$ cat src/rtl/div16_nr_if.sv
// Handshake and result bundle for the 16-bit non-restoring divider.
interface div16_nr_if;
   logic        start;
   logic [15:0] x;
   logic [15:0] y;
   logic        busy;
   logic        done;
   logic [15:0] q;
   logic [15:0] r;
   logic        div_by_zero;

   // Requester side: issues start with operands, observes status and results.
   modport master (
      output start, x, y,
      input  busy, done, q, r, div_by_zero
   );

   // Divider side.
   modport slave (
      input  start, x, y,
      output busy, done, q, r, div_by_zero
   );
endinterface

$ cat src/rtl/div16_nr.sv
// Sequential 16-bit unsigned non-restoring divider.
// One 17-bit add/subtract step per cycle on a signed partial remainder,
// followed by one remainder-correction cycle and a single-cycle done pulse.
module div16_nr (
   input  logic       clk,
   input  logic       rst,
   div16_nr_if.slave  bus
);
   localparam int unsigned WIDTH = 16;

   localparam logic [1:0] S_IDLE = 2'd0;
   localparam logic [1:0] S_CALC = 2'd1;
   localparam logic [1:0] S_CORR = 2'd2;
   localparam logic [1:0] S_FIN  = 2'd3;

   logic [1:0]       state_q, state_d;
   logic [WIDTH:0]   a_q, a_d;      // signed partial remainder
   logic [WIDTH-1:0] qr_q, qr_d;    // dividend, shifted into quotient
   logic [WIDTH-1:0] m_q, m_d;      // divisor
   logic [4:0]       cnt_q, cnt_d;  // remaining iterations
   logic [WIDTH-1:0] q_q, q_d;
   logic [WIDTH-1:0] r_q, r_d;
   logic             dbz_q, dbz_d;

   logic [WIDTH:0]   a_shift;
   logic [WIDTH:0]   a_step;
   logic [WIDTH:0]   a_fix;

   // Next-state, datapath step and result-load logic.
   always_comb begin
      state_d = state_q;
      a_d     = a_q;
      qr_d    = qr_q;
      m_d     = m_q;
      cnt_d   = cnt_q;
      q_d     = q_q;
      r_d     = r_q;
      dbz_d   = dbz_q;

      // Shift {A,Q} left, then add or subtract M depending on the old sign of A.
      a_shift = {a_q[WIDTH-1:0], qr_q[WIDTH-1]};
      a_step  = a_q[WIDTH] ? (a_shift + {1'b0, m_q}) : (a_shift - {1'b0, m_q});
      // Negative final remainder is restored by one extra add.
      a_fix   = a_q[WIDTH] ? (a_q + {1'b0, m_q}) : a_q;

      case (state_q)
         S_IDLE: begin
            if (bus.start) begin
               a_d   = '0;
               qr_d  = bus.x;
               m_d   = bus.y;
               cnt_d = 5'd16;
               dbz_d = 1'b0;
               if (bus.y == '0) begin
                  q_d     = '1;
                  r_d     = bus.x;
                  dbz_d   = 1'b1;
                  state_d = S_FIN;
               end else begin
                  state_d = S_CALC;
               end
            end
         end
         S_CALC: begin
            a_d   = a_step;
            qr_d  = {qr_q[WIDTH-2:0], ~a_step[WIDTH]};
            cnt_d = cnt_q - 5'd1;
            if (cnt_q == 5'd1) state_d = S_CORR;
         end
         S_CORR: begin
            a_d     = a_fix;
            q_d     = qr_q;
            r_d     = a_fix[WIDTH-1:0];
            state_d = S_FIN;
         end
         S_FIN: begin
            state_d = S_IDLE;
         end
         default: begin
            state_d = S_IDLE;
         end
      endcase
   end

   // State and datapath registers with synchronous reset.
   always_ff @(posedge clk) begin
      if (rst) begin
         state_q <= S_IDLE;
         a_q     <= '0;
         qr_q    <= '0;
         m_q     <= '0;
         cnt_q   <= '0;
         q_q     <= '0;
         r_q     <= '0;
         dbz_q   <= 1'b0;
      end else begin
         state_q <= state_d;
         a_q     <= a_d;
         qr_q    <= qr_d;
         m_q     <= m_d;
         cnt_q   <= cnt_d;
         q_q     <= q_d;
         r_q     <= r_d;
         dbz_q   <= dbz_d;
      end
   end

   assign bus.busy        = (state_q == S_CALC) || (state_q == S_CORR);
   assign bus.done        = (state_q == S_FIN);
   assign bus.q           = q_q;
   assign bus.r           = r_q;
   assign bus.div_by_zero = dbz_q;
endmodule

$ cat src/flat_wrapper.sv
// flat-port wrapper written by rule: the top's interface ports become plain ports
module div16_nr_flat 
  (clk, rst, bus_start, bus_x, bus_y, bus_busy, bus_done, bus_q, bus_r, bus_div_by_zero);
  div16_nr_if bus_i ();
  input  logic clk;
  input  logic rst;
  input wire logic [$bits(bus_i.start)-1:0] bus_start;
  input wire logic [$bits(bus_i.x)-1:0] bus_x;
  input wire logic [$bits(bus_i.y)-1:0] bus_y;
  output wire logic [$bits(bus_i.busy)-1:0] bus_busy;
  output wire logic [$bits(bus_i.done)-1:0] bus_done;
  output wire logic [$bits(bus_i.q)-1:0] bus_q;
  output wire logic [$bits(bus_i.r)-1:0] bus_r;
  output wire logic [$bits(bus_i.div_by_zero)-1:0] bus_div_by_zero;
  assign bus_i.start = bus_start;
  assign bus_i.x = bus_x;
  assign bus_i.y = bus_y;
  assign bus_busy = bus_i.busy;
  assign bus_done = bus_i.done;
  assign bus_q = bus_i.q;
  assign bus_r = bus_i.r;
  assign bus_div_by_zero = bus_i.div_by_zero;
  div16_nr u_core (.clk(clk), .rst(rst), .bus(bus_i));
endmodule
$ cat config.mk
export PLATFORM = ihp-sg13g2
export DESIGN_NAME = div16_nr_flat
export DESIGN_NICKNAME = d
export VERILOG_FILES = /design/src/rtl/div16_nr_if.sv /design/src/rtl/div16_nr.sv /design/src/flat_wrapper.sv
export SDC_FILE = /design/constraint.sdc
export NUM_CORES = 1
export LEC_CHECK = 0
export ABC_AREA = 1
export BUFFER_PORTS_ARGS = -buffer_cell sg13g2_buf_4
export CORE_MARGIN = 20
export CORE_UTILIZATION = 55
export CTS_BUF_LIST = sg13g2_buf_2
export DETAILED_ROUTE_END_ITERATION = 12
export PLACE_DENSITY = 0.77
export SYNTH_ARGS = -nofsm -noshare
export SYNTH_HDL_FRONTEND = slang
export SYNTH_SLANG_ARGS = --single-unit
$ cat constraint.sdc
create_clock -name clk -period 2.4 [get_ports clk]
set_clock_uncertainty 0.05 [all_clocks]
set_input_delay 0.36 -clock clk [delete_from_list [all_inputs] [get_ports clk]]
set_output_delay 0.36 -clock clk [all_outputs]
set_load 0.02 [all_outputs]
# After elaboration in Yosys (flattened, before gate mapping)
# Index checks and enable logic that the tools add are counted.
[classes]
n_addsub = 4
eq_ne = 7
muxes = 19
bitwise = 1
n_reduce_logical = 11
[ops]
columns = ["cell", "count"]
rows = [
  ["$pmux 16 s2", 3],
  ["$mux 16", 5],
  ["$mux 17", 3],
  ["$pmux 17 s3", 1],
  ["$add 17x16->17", 2],
  ["$sub 17x16->17", 1],
  ["$logic_not 16->1", 1],
  ["$pmux 5 s2", 1],
  ["$pmux 2 s4", 1],
  ["$reduce_and 2->1", 4],
  ["$mux 2", 3],
  ["$eq 5x1->1 const B", 1],
  ["$mux 5", 1],
  ["$sub 5x1->5 const B", 1],
  ["$eq 2x2->1 const B", 2],
  ["$ne 2x1->1 const B", 2],
  ["$reduce_bool 2->1", 2],
  ["$reduce_and 3->1", 1],
  ["$reduce_bool 3->1", 1],
  ["$eq 2x1->1 const B", 1],
  ["$logic_not 2->1", 1],
  ["$ne 2x2->1 const B", 1],
  ["$logic_or 1x1->1", 1],
  ["$mux 1", 1],
  ["$not 1->1", 1],
]
[totals]
register_bits = 89
word_cells = 50

# Depth between registers and ports, before layout
# Gate-level depths: netlist (run 1).
[depth]
word_depth = 4
mapped_depth = 25

# Worst setup path before layout (run 1)
# No wires, ideal clock.
[synth_path]
kind = "flip-flop to flip-flop"
start = "reg u_core.a_q[16]"
end = "reg u_core.qr_q[0]"
path_stages_with_launch = 26
path_slack_ns = 0.330
required_time_ns = 2.224
arrival_time_ns = 1.894
path_buffers = 1
path_cell_list = "dfrbpq_1 -> buf_16 -> inv_8 -> nor2b_2 -> xnor2_1 -> inv_1 -> nand2_2 -> nand2_2 -> o21ai_1 -> nand3_1 -> nand2_2 -> nand3_1 -> nand2_2 -> nand3_1 -> nand2_2 -> nand3_1 -> nand2_2 -> nand3_1 -> nand2_2 -> nand3_1 -> nand2_2 -> nand2_2 -> nand2_1 -> nand3_1 -> nand2_1 -> a21oi_2"
[synth_rtl]
columns = ["item", "line_no", "source"]
rows = [
  ["from (decl)", "div16_nr.sv:17", "logic [WIDTH:0] a_q, a_d;"],
  ["from (signal assigned)", "div16_nr.sv:89", "a_q <= '0;"],
  ["from (signal assigned)", "div16_nr.sv:98", "a_q <= a_d;"],
  ["to (signal assigned)", "div16_nr.sv:99", "qr_q <= qr_d;"],
  ["to (decl)", "div16_nr.sv:18", "logic [WIDTH-1:0] qr_q, qr_d;"],
]

# Final worst setup path (run 1)
[layout_path]
start = "reg u_core.m_q[1]"
end = "reg u_core.qr_q[0]"
[layout_via]
elab_chain_cells = 4
elab_cells_between_ends = 5
cone_classes = "add/sub: 2; mux: 2; bitwise: 1"
[layout_lines]
columns = ["item", "line_no", "source"]
rows = [
  ["from (decl)", "div16_nr.sv:19", "logic [WIDTH-1:0] m_q, m_d;"],
  ["from (signal assigned)", "div16_nr.sv:100", "m_q <= m_d;"],
  ["$sub 17x16->17 / $add 17x16->17 (equally long branches)", "div16_nr.sv:42", "a_step = a_q[WIDTH] ? (a_shift + {1'b0, m_q}) : (a_shift - {1'b0, m_q});"],
  ["$mux 17 *", "div16_nr.sv:42", ""],
  ["$not 1->1 *", "div16_nr.sv:66", "qr_d = {qr_q[WIDTH-2:0], ~a_step[WIDTH]};"],
  ["$pmux 16 s2 *", "div16_nr.sv:46", "case (state_q)"],
]
# Mark *: on every way between the ends. The rest lies on a longest branch, timed or not.
# A chain may end at the register's enable or synchronous reset.

==> summary.md, run 1 <==
| Metric | Value |
|---|---|
| Global-route wire length before repair | 35.48 mm |
| Mapped Avg Cell Area | between 10 and 15 um^2 |
| WP data arrival | 2640 ps |
| Static leakage | ~400 nW |
| Min cycle time layout | 2463 ps |
| Cells after Synth | between 700 and 800 |
| Hpwl dp | ~18 mm |
| Post-DRT Antenna Nets | 0 |
| DR vias | slightly below 6,000 |
| Critical path's top delay family | simple AND/OR/NAND/NOR gates |
| DRC viols | 0 |
| Hold Crit Class | in -> reg |
| Slowest stage cell, crit path | dfrbpq_2 |
| Most numerous cell on the critical path | nand2_2 |
| Final WS setup | -62.94 ps |
| Inst Count DP | around 950 |
| Main area contributors after synthesis | dfrbpq_1, a21oi_1, o21ai_1 |
| Routed WL | between 20 and 25 mm |
| Critical Path Start Type | flop |
| Period utilization | 102.6% |
| FP Rows | 35 |
| Starting Density | between 50 and 60% |
| Critical path class | reg -> reg |
| Register area share after synthesis | 42.79% |
| Worst Path Buf+Inv | 2 |
| Number of distinct library cells after synthesis | 30 |
| Die Area | 31,010 um^2 |
| Failing checks | max-fanout violations, negative setup slack |
| Power per cell area | 331.0 nW/um^2 |
| Req. time, crit path | between 2000 and 3000 ps |
| Worst hold margin | around 120 ps |
| CTS Sinks | 89 |
| Clock-pin slew on the worst setup and hold paths | 90 ps |
| YS warnings | 1 |
| Drt pass-1 iters | 4 |
| Mapped Area | about 10,000 um^2 |
| Ports | 70 |
| Largest net degree at the start of global routing | 17 |
| # diodes | 0 |
| Post-route setup TNS | -181.6 ps |
| Crit-path max FO | 5 |
| DR WL/cell | around 23 um |
| CTS Buf Count | 17 |
| Final Core Density | roughly 70% |
| GR Overflow Total | 0 |
| Area share of the largest cell type after synthesis | between 40% and 50% |
| MaxCap Viol Count | 0 |
| Unrepaired setup endpoints after global routing | yes |
| Pwr Total | ~4 mW |
| Worst slew margin | about 90% |
| Crit path largest cell delay | roughly 230 ps |
| H-tree lvl count | 4 |
| Clock root cell | buf_2 |
| Peak VDD IR | roughly 11 mV |
| Worst skew pair latency | about 340 ps |
| GPL Wtd Cong | ~0.5 |
| Initial antenna violation count | 0 |
| Final Hold Viols | 0 |
| Status | finished with violations |
| Port Buffers | 69 |
| Die X | between 150 and 200 um |
| Chip height | 176.1 um |
| Seq cells post-synth | approximately 90 |
| Global-route usage over all layers | slightly below 10% |
| Area Overhead vs Synth | 21.63% |
| Tapcells | 0 |
| Vias/cell | 5.898 |
| Worst-Margin Slew | approximately 280 ps |
| Core region area | 17,970 um^2 |
| Layout Nets | approximately 1,000 |
| Final Max Tran Viols | 0 |
| Vias in the first global route | between 5,000 and 6,000 |
| Area leader, netlist | dfrbpq_1 |
| Setup violations, final | 4 |
| Critical-path cell list | nor2_2, nand3_1, buf_1, buf_1, o21ai_1, xnor2_1, nor2_2, nor2_2, nand2_2, nand3_1, nand2_2, nand3_1, nand2_2, nand3_1, nand2_2, nand3_1, nand2_2, nand3_1, nand2_2, nand2_2, nand2_2, nand3_1, nand2_1, a21oi_2 |
| CTS tree | built |
| Final cell count without fillers | 997 |
| Share of cells above drive strength 1 | about 13% |
| Maximum clock insertion buffer count | 2 |
| Number of DRC markers in iteration 0 | roughly 360 |
| Setup crit end kind | flop |
| Max-fanout violation count | 1 |
| Max Fclk | 0.4060 GHz |
-- cells in the final DEF, fill, tap and decap left out, types with 24 or more instances in the layout --
master    count
nor2_1       63
xnor2_1      24
dfrbpq_1     85
nand3_1      29
nand2_1     105
o21ai_1     108
inv_1        92
buf_4        69
buf_1        77
tiehi        89
a21oi_1     132
-- worst paths after layout --
kind | start | end | slack, ps | cells past startpoint
max | u_core.m_q[1]$_SDFFE_PP0P_ | u_core.qr_q[0]$_SDFFE_PP0P_ | -60 | 24
min | rst | u_core.a_q[6]$_SDFFE_PP0P_ | 120 | 2
max reg2reg | u_core.m_q[1]$_SDFFE_PP0P_ | u_core.qr_q[0]$_SDFFE_PP0P_ | -60 | 24
min reg2reg | u_core.qr_q[5]$_SDFFE_PP0P_ | u_core.bus.q[5]$_SDFFE_PP0P_ | 270 | 2
-- logic make-up (layout without fill, tap and decap cells) --
group	after synthesis	after routing	synth area share, %
xor+xnor	28	28	3.989
compound gates	259	259	23.56
other cells	1	89	0.07123
flops	89	89	42.79
simple gates	271	271	21.65
buf+inv	126	261	7.942
-- power breakdown --
part	internal (mW)	total, mW	switching (mW)
combinational	0.509	1.31	0.796
sequential	2.20	2.29	0.0896
clock	0.148	0.506	0.358
total	2.86	4.10	1.24
-- per-layer routing --
layer / vias to the layer above / routed length [um] / global-route usage [%]
Metal4: 2 / 1441 / 0.1174
Metal2: 2647 / 11890 / 25.86
Metal1: 2982 / - / -
Metal5: - / 13 / 0
Metal3: 249 / 9398 / 14.72
-- cells in the mapped netlist --
library cell,count
a21o_1,2
and2_1,6
xor2_1,4
inv_1,86
o21ai_1,108
tiehi,1
nor2b_2,1
a21oi_2,2
nand4_1,3
nor2_1,67
nand2b_2,1
nor4_1,4
dfrbpq_1,89
a221oi_1,5
nor3_1,4
inv_2,1
nand2b_1,5
buf_16,1
buf_2,1
nand2_1,112
a22oi_1,3
nand2_2,12
a21oi_1,139
nor2_2,4
buf_1,36
inv_8,1
nand3b_1,6
nand3_1,29
nor2b_1,17
xnor2_1,24
-- final cells by class --
cell class	count	area, um^2
timing repair buffer	149	1602
inverter	88	495.3
clock inverter	7	38.10
tie	89	645.9
clock buffer	17	154.2
sequential	89	4367
fill	916	5577
multi-input combinational	558	5091
-- sequential cells by signal, summed over array words and instances (netlist names) --
signal / cells
u_core.state_q: 2
u_core.bus.q: 16
u_core.bus.div_by_zero: 1
u_core.cnt_q: 5
u_core.qr_q: 16
u_core.m_q: 16
u_core.bus.r: 16
u_core.a_q: 17
-- per-stage QoR --
step	cell area, um^2	worst slack [ps]
finish	12390	-62.94
global route	12390	-231.7
CTS	12170	4.153
detailed placement	11940	20.65
global placement	11940	68.20
floorplan	10830	329.9
-- repair_timing --
item                                    CTS  global route
hold buffers                              0             0
setup buffers                             4            20
endpoints found under the setup margin    3             9
pin swaps                                 3            17
hold endpoints to repair                  0             0
gates resized for setup                   4            19
Power figures use the tool's default switching activity.
==> run 2: changes to the inputs <==
--- a/config.mk
+++ b/config.mk
@@ -12,6 +12,7 @@
 export CTS_BUF_LIST = sg13g2_buf_2
 export DETAILED_ROUTE_END_ITERATION = 12
 export PLACE_DENSITY = 0.77
+export SKIP_CTS_REPAIR_TIMING = 1
 export SYNTH_ARGS = -nofsm -noshare
 export SYNTH_HDL_FRONTEND = slang
 export SYNTH_SLANG_ARGS = --single-unit
==> summary.md, run 2 (synthesized netlist as in run 1, its figures left out) <==
| Metric | Value |
|---|---|
| Worst slew margin | roughly nine tenths |
| Hold_sp | rst |
| Req. time, crit path | ~2600 ps |
| Period utilization | 104.0% |
| Final WS setup | -96.50 ps |
| Starting Density | a little under three fifths |
| DR vias | 5,841 |
| Max Fclk | 0.4006 GHz |
| Final Hold Viols | 0 |
| Chip height | around 180 um |
| Peak VDD IR | roughly 8.5 mV |
| Tapcells | 0 |
| Worst hold path stage count | 2 |
| FP Rows | 35 |
| Most frequent cells in the layout | a21oi_1, o21ai_1, nand2_1 |
| Worst Setup SP | u_core.m_q[1]$_SDFFE_PP0P_ |
| R2R depth | 23 |
| Post-DRT Antenna Nets | 0 |
| Worst r2r src | u_core.m_q[1]$_SDFFE_PP0P_ |
| Net Switching | ~1.3 mW |
| Initial antenna violation count | 0 |
| Hpwl dp | between 15 and 20 mm |
| Area Overhead vs Synth | 21.51% |
| Min cycle time layout | approximately 2500 ps |
| Crit-path max FO | 5 |
| DRC viols | 0 |
| Commonest non-fill, non-tap cell in the layout | a21oi_1 |
| Maximum clock insertion buffer count | 2 |
| Pre-CTS setup slack | around 21 ps |
| Sw Share | approximately 30% |
| Layout Nets | about 1,000 |
| Final Core Density | between 60% and 70% |
| Ports | 70 |
| Failing checks | max-fanout violations, negative setup slack |
| Clock root cell | buf_2 |
| CTS tree | built |
| Worst skew pair latency | ~340 ps |
| Seq pwr share | between 50% and 60% |
| # diodes | 0 |
| GR Overflow Total | 0 |
| Global-route wire length before repair | about 35 mm |
| Comb power frac | between 30% and 40% |
| Die X | roughly 180 um |
| Setup crit end kind | flop |
| Final Max Tran Viols | 0 |
| Max-fanout violation count | 1 |
| Global-route usage over all layers | 9.805% |
| Port Buffers | 69 |
| Die Area | 31,010 um^2 |
| Clock network power share | ~12% |
| Clock-pin slew on the worst setup and hold paths | 90 ps |
| MaxCap Viol Count | 0 |
| H-tree lvl count | 4 |
| Vias/cell | between 5 and 6 |
| Static leakage | about 400 nW |
| Largest net degree at the start of global routing | 17 |
| Share of cells above drive strength 1 | 14.21% |
| Setup violations, final | 2 |
| DR WL/cell | ~23 um |
| Critical Path Start Type | flop |
| Post-route setup TNS | -184.8 ps |
| Vias in the first global route | about 5,600 |
| Max reg flops | 17 |
| GPL Wtd Cong | ~0.51 |
| Worst-Margin Slew | roughly 280 ps |
| Hold Crit Class | in -> reg |
| Number of DRC markers in iteration 0 | 340 |
| WP data arrival | 2680 ps |
| Routed WL | 22.67 mm |
| Pint | 2.873 mW |
| CTS Buf Count | 17 |
| Power per cell area | 333.2 nW/um^2 |
| Status | finished with violations |
| Unrepaired setup endpoints after global routing | yes |
| Largest Register | u_core.a_q |
| CTS Sinks | 89 |
| Critical path class | reg -> reg |
| Drt pass-1 iters | 4 |
| Core region area | 17,970 um^2 |
run 2: stage by stage:
step           hold slack, ps  std cells  total power [mW]  instance area [um^2]
2_1_floorplan           231.0        862             3.200                 10830
3_3_place_gp            245.5        949             3.473                 11940
5_1_grt                 65.76        992             4.332                 12380
6_report                115.1        992             4.125                 12380
3_5_place_dp            252.2        949             3.511                 11940
4_1_cts                 94.53        973             3.997                 12130
run 2: final timing paths:
path | endpoint | slack, ps
worst min register to register | u_core.bus.q[5]$_SDFFE_PP0P_ | 270
worst max-delay path | u_core.qr_q[0]$_SDFFE_PP0P_ | -100
worst min-delay path | u_core.a_q[6]$_SDFFE_PP0P_ | 120
worst max register to register | u_core.qr_q[0]$_SDFFE_PP0P_ | -100
run 2: final cells by class:
type | count | area, um^2
fillers | 921 | 5590
multi-input cells | 558 | 5113
flip-flops and latches | 89 | 4367
repair buffers | 144 | 1568
tie cells | 89 | 645.9
inverters | 88 | 495.3
clock buffers | 17 | 154.2
clock inverters | 7 | 38.10
run 2: worst max-delay path, cell delays in order, from the launching register on:
cell	delay (ps)
dfrbpq_2	230
nor2_2	90
nand3_1	140
nand3b_1	170
nor2_2	120
inv_1	50
o21ai_1	100
xnor2_1	150
nand2b_2	140
nand2_2	60
inv_2	30
nand3_1	120
nand2_2	60
nand3_1	150
nand2_2	60
nand3_1	130
nand2_2	60
nand3_1	120
nand2_2	70
nand2_2	50
nand2_2	30
nand3_1	110
nand2_1	70
a21oi_2	50
run 2: power by group through the flow:
stage	Combinational [mW]	Clock, mW	Sequential (mW)
global route	1.45	0.578	2.30
global placement	1.14	0	2.33
floorplan	0.882	0	2.32
detailed placement	1.18	0	2.34
finish	1.32	0.509	2.29
CTS	1.19	0.523	2.29
run 2: metal layers:
metal | wire length [um] | GRT usage, %
Metal2 | 11790 | 25.72
Metal3 | 9273 | 14.72
Metal4 | 1557 | 0.1174
Metal5 | 57 | 0
==> run 3: changes to the inputs <==
--- a/config.mk
+++ b/config.mk
@@ -7,11 +7,13 @@
 export LEC_CHECK = 0
 export ABC_AREA = 1
 export BUFFER_PORTS_ARGS = -buffer_cell sg13g2_buf_4
+export CELL_PAD_IN_SITES_DETAIL_PLACEMENT = 1
+export CELL_PAD_IN_SITES_GLOBAL_PLACEMENT = 2
 export CORE_MARGIN = 20
-export CORE_UTILIZATION = 55
+export CORE_UTILIZATION = 38
 export CTS_BUF_LIST = sg13g2_buf_2
 export DETAILED_ROUTE_END_ITERATION = 12
-export PLACE_DENSITY = 0.77
+export PLACE_DENSITY = 0.84
 export SKIP_CTS_REPAIR_TIMING = 1
 export SYNTH_ARGS = -nofsm -noshare
 export SYNTH_HDL_FRONTEND = slang
==> summary.md, run 3 (synthesized netlist as in run 1, its figures left out) <==
| Metric | Value |
|---|---|
| Clock-pin slew on the worst setup and hold paths | about 80 ps |
| Vias/cell | 5.658 |
| Finished Cell Area | approximately 13,000 um^2 |
| FF-to-FF End | u_core.a_q[15]$_SDFFE_PP0P_ |
| MaxCap Viol Count | 0 |
| CTS Sinks | 89 |
| H-tree lvl count | 4 |
| Power per cell area | about 330 nW/um^2 |
| Period utilization | 100.6% |
| R2R depth | 22 |
| Reg2reg setup slack | -20 ps |
| Worst Setup SP | u_core.m_q[0]$_SDFFE_PP0P_ |
| Die Area | 41,510 um^2 |
| Worst slew margin | roughly nine tenths |
| Die X | approximately 200 um |
| Global-route usage over all layers | 8.277% |
| Peak VDD IR | approximately 6.3 mV |
| Tapcells | 0 |
| Number of DRC markers in iteration 0 | between 200 and 250 |
| Initial antenna violation count | 0 |
| Crit path to | u_core.a_q[15]$_SDFFE_PP0P_ |
| Clock root cell | buf_2 |
| Max Fclk | 0.4140 GHz |
| Hpwl dp | about 21 mm |
| CTS tree | built |
| Worst r2r src | u_core.m_q[0]$_SDFFE_PP0P_ |
| Post-DRT Antenna Nets | 0 |
| Critical path class | reg -> reg |
| Crit-path max FO | 5 |
| Slowest stage cell, crit path | dfrbpq_2 |
| Critical Path Start Type | flop |
| # diodes | 0 |
| Maximum clock insertion buffer count | 2 |
| WP data arrival | between 2000 and 3000 ps |
| Worst Path Buf+Inv | 1 |
| Failing checks | max-fanout violations, negative setup slack |
| Final Core Density | 48.33% |
| Share of cells above drive strength 1 | between 10% and 20% |
| Final WS setup | -15.38 ps |
| Layout Nets | 1,042 |
| Flip-flop and latch area | 4371 um^2 |
| Setup crit end kind | flop |
| Largest Register | u_core.a_q |
| Fillers | between 1,500 and 2,000 |
| DR vias | about 5,700 |
| Commonest non-fill, non-tap cell in the layout | a21oi_1 |
| Post-DP Area | roughly 12,000 um^2 |
| Core region area | between 20,000 and 30,000 um^2 |
| Status | finished with violations |
| Final Hold Viols | 0 |
| Critical path depth | 22 |
| Max-fanout violation count | 1 |
| Most frequent cells in the layout | a21oi_1, o21ai_1, nand2_1 |
| Setup violations, final | 2 |
| Multi-input gate area | 5118 um^2 |
| GR Overflow Total | 0 |
| Area Overhead vs Synth | 22.88% |
| Min cycle time layout | between 2000 and 2500 ps |
| DR WL/cell | between 20 and 30 um |
| Final Max Tran Viols | 0 |
| DRC viols | 0 |
| Static leakage | slightly below 800 nW |
| Routed WL | between 20 and 30 mm |
| Hold Crit Class | in -> reg |
| CTS Buf Count | 17 |
| FP Rows | between 40 and 50 |
| Worst skew pair latency | 360 ps |
| Inst Count DP | ~960 |
| Unrepaired setup endpoints after global routing | yes |
| Port Buffers | 69 |
| Hold_sp | rst |
| Final cell count without fillers | between 1,000 and 1,500 |
| Ports | 70 |
| GPL Wtd Cong | 0.4990 |
| Worst-Margin Slew | around 260 ps |
| Largest net degree at the start of global routing | 17 |
| Vias in the first global route | roughly 5,900 |
| Max reg flops | 17 |
| Starting Density | between 30% and 40% |
| Critical path's top delay family | simple AND/OR/NAND/NOR gates |
| Req. time, crit path | between 2000 and 3000 ps |
| Global-route wire length before repair | slightly below 40 mm |
| Chip height | roughly 200 um |
| Crit path largest cell delay | 220 ps |
| Critical-path cell list | nor2_2, nand3_1, buf_1, o21ai_1, xnor2_1, nand2_1, nor2b_1, nand3_1, nand2_1, nand3_1, nand2_1, nand3_1, nand2_2, nand3_1, nand2_2, nand3_1, nand2_1, nand2_1, nor2b_1, nor2_1, a21oi_2, a21oi_1 |
| Drt pass-1 iters | 5 |
| Most numerous cell on the critical path | nand3_1 |
[run 3: worst min-delay path by stage]
stage               slack [ps]                      endpoint  cells after the start
floorplan                  230  u_core.cnt_q[3]$_SDFFE_PP0P_                      2
detailed placement         260   u_core.qr_q[6]$_SDFFE_PP0P_                      2
global placement           250  u_core.cnt_q[3]$_SDFFE_PP0P_                      2
finish                     130   u_core.qr_q[0]$_SDFFE_PP0P_                      2
global route                60   u_core.a_q[16]$_SDFFE_PP0P_                      2
CTS                        100   u_core.qr_q[0]$_SDFFE_PP0P_                      2
[run 3: metrics by stage]
stage	setup WS (ps)	setup TNS [ps]	hold slack [ps]	total power, mW
global placement	26.12	0	247.6	3.515
global route	-250.9	-1058	58.08	4.372
floorplan	329.9	0	231.0	3.200
CTS	-86.46	-258.4	98.31	4.038
detailed placement	-57.06	-137.4	256.4	3.551
finish	-15.38	-18.46	128.1	4.141
[run 3: final cells by class]
| type | count | area share [%] |
|---|---|---|
| Timing Repair Buffer | 164 | 13.53 |
| Clock buffer | 17 | 1.232 |
| Sequential cell | 89 | 34.91 |
| Clock inverter | 7 | 0.3043 |
| Inverter | 88 | 3.985 |
| Multi-Input combinational cell | 558 | 40.88 |
| Tie cell | 89 | 5.159 |
[run 3: where the power goes]
| part | switching (mW) | internal, mW | total (mW) |
|---|---|---|---|
| sequential | 0.0883 | 2.20 | 2.29 |
| combinational | 0.821 | 0.525 | 1.35 |
| clock | 0.354 | 0.148 | 0.502 |
[run 3: routing by layer]
layer | track usage (%) | wire length, um
Metal3 | 13.31 | 11270
Metal2 | 20.54 | 14340
Metal5 | 0 | 0
Metal4 | 0.04235 | 492
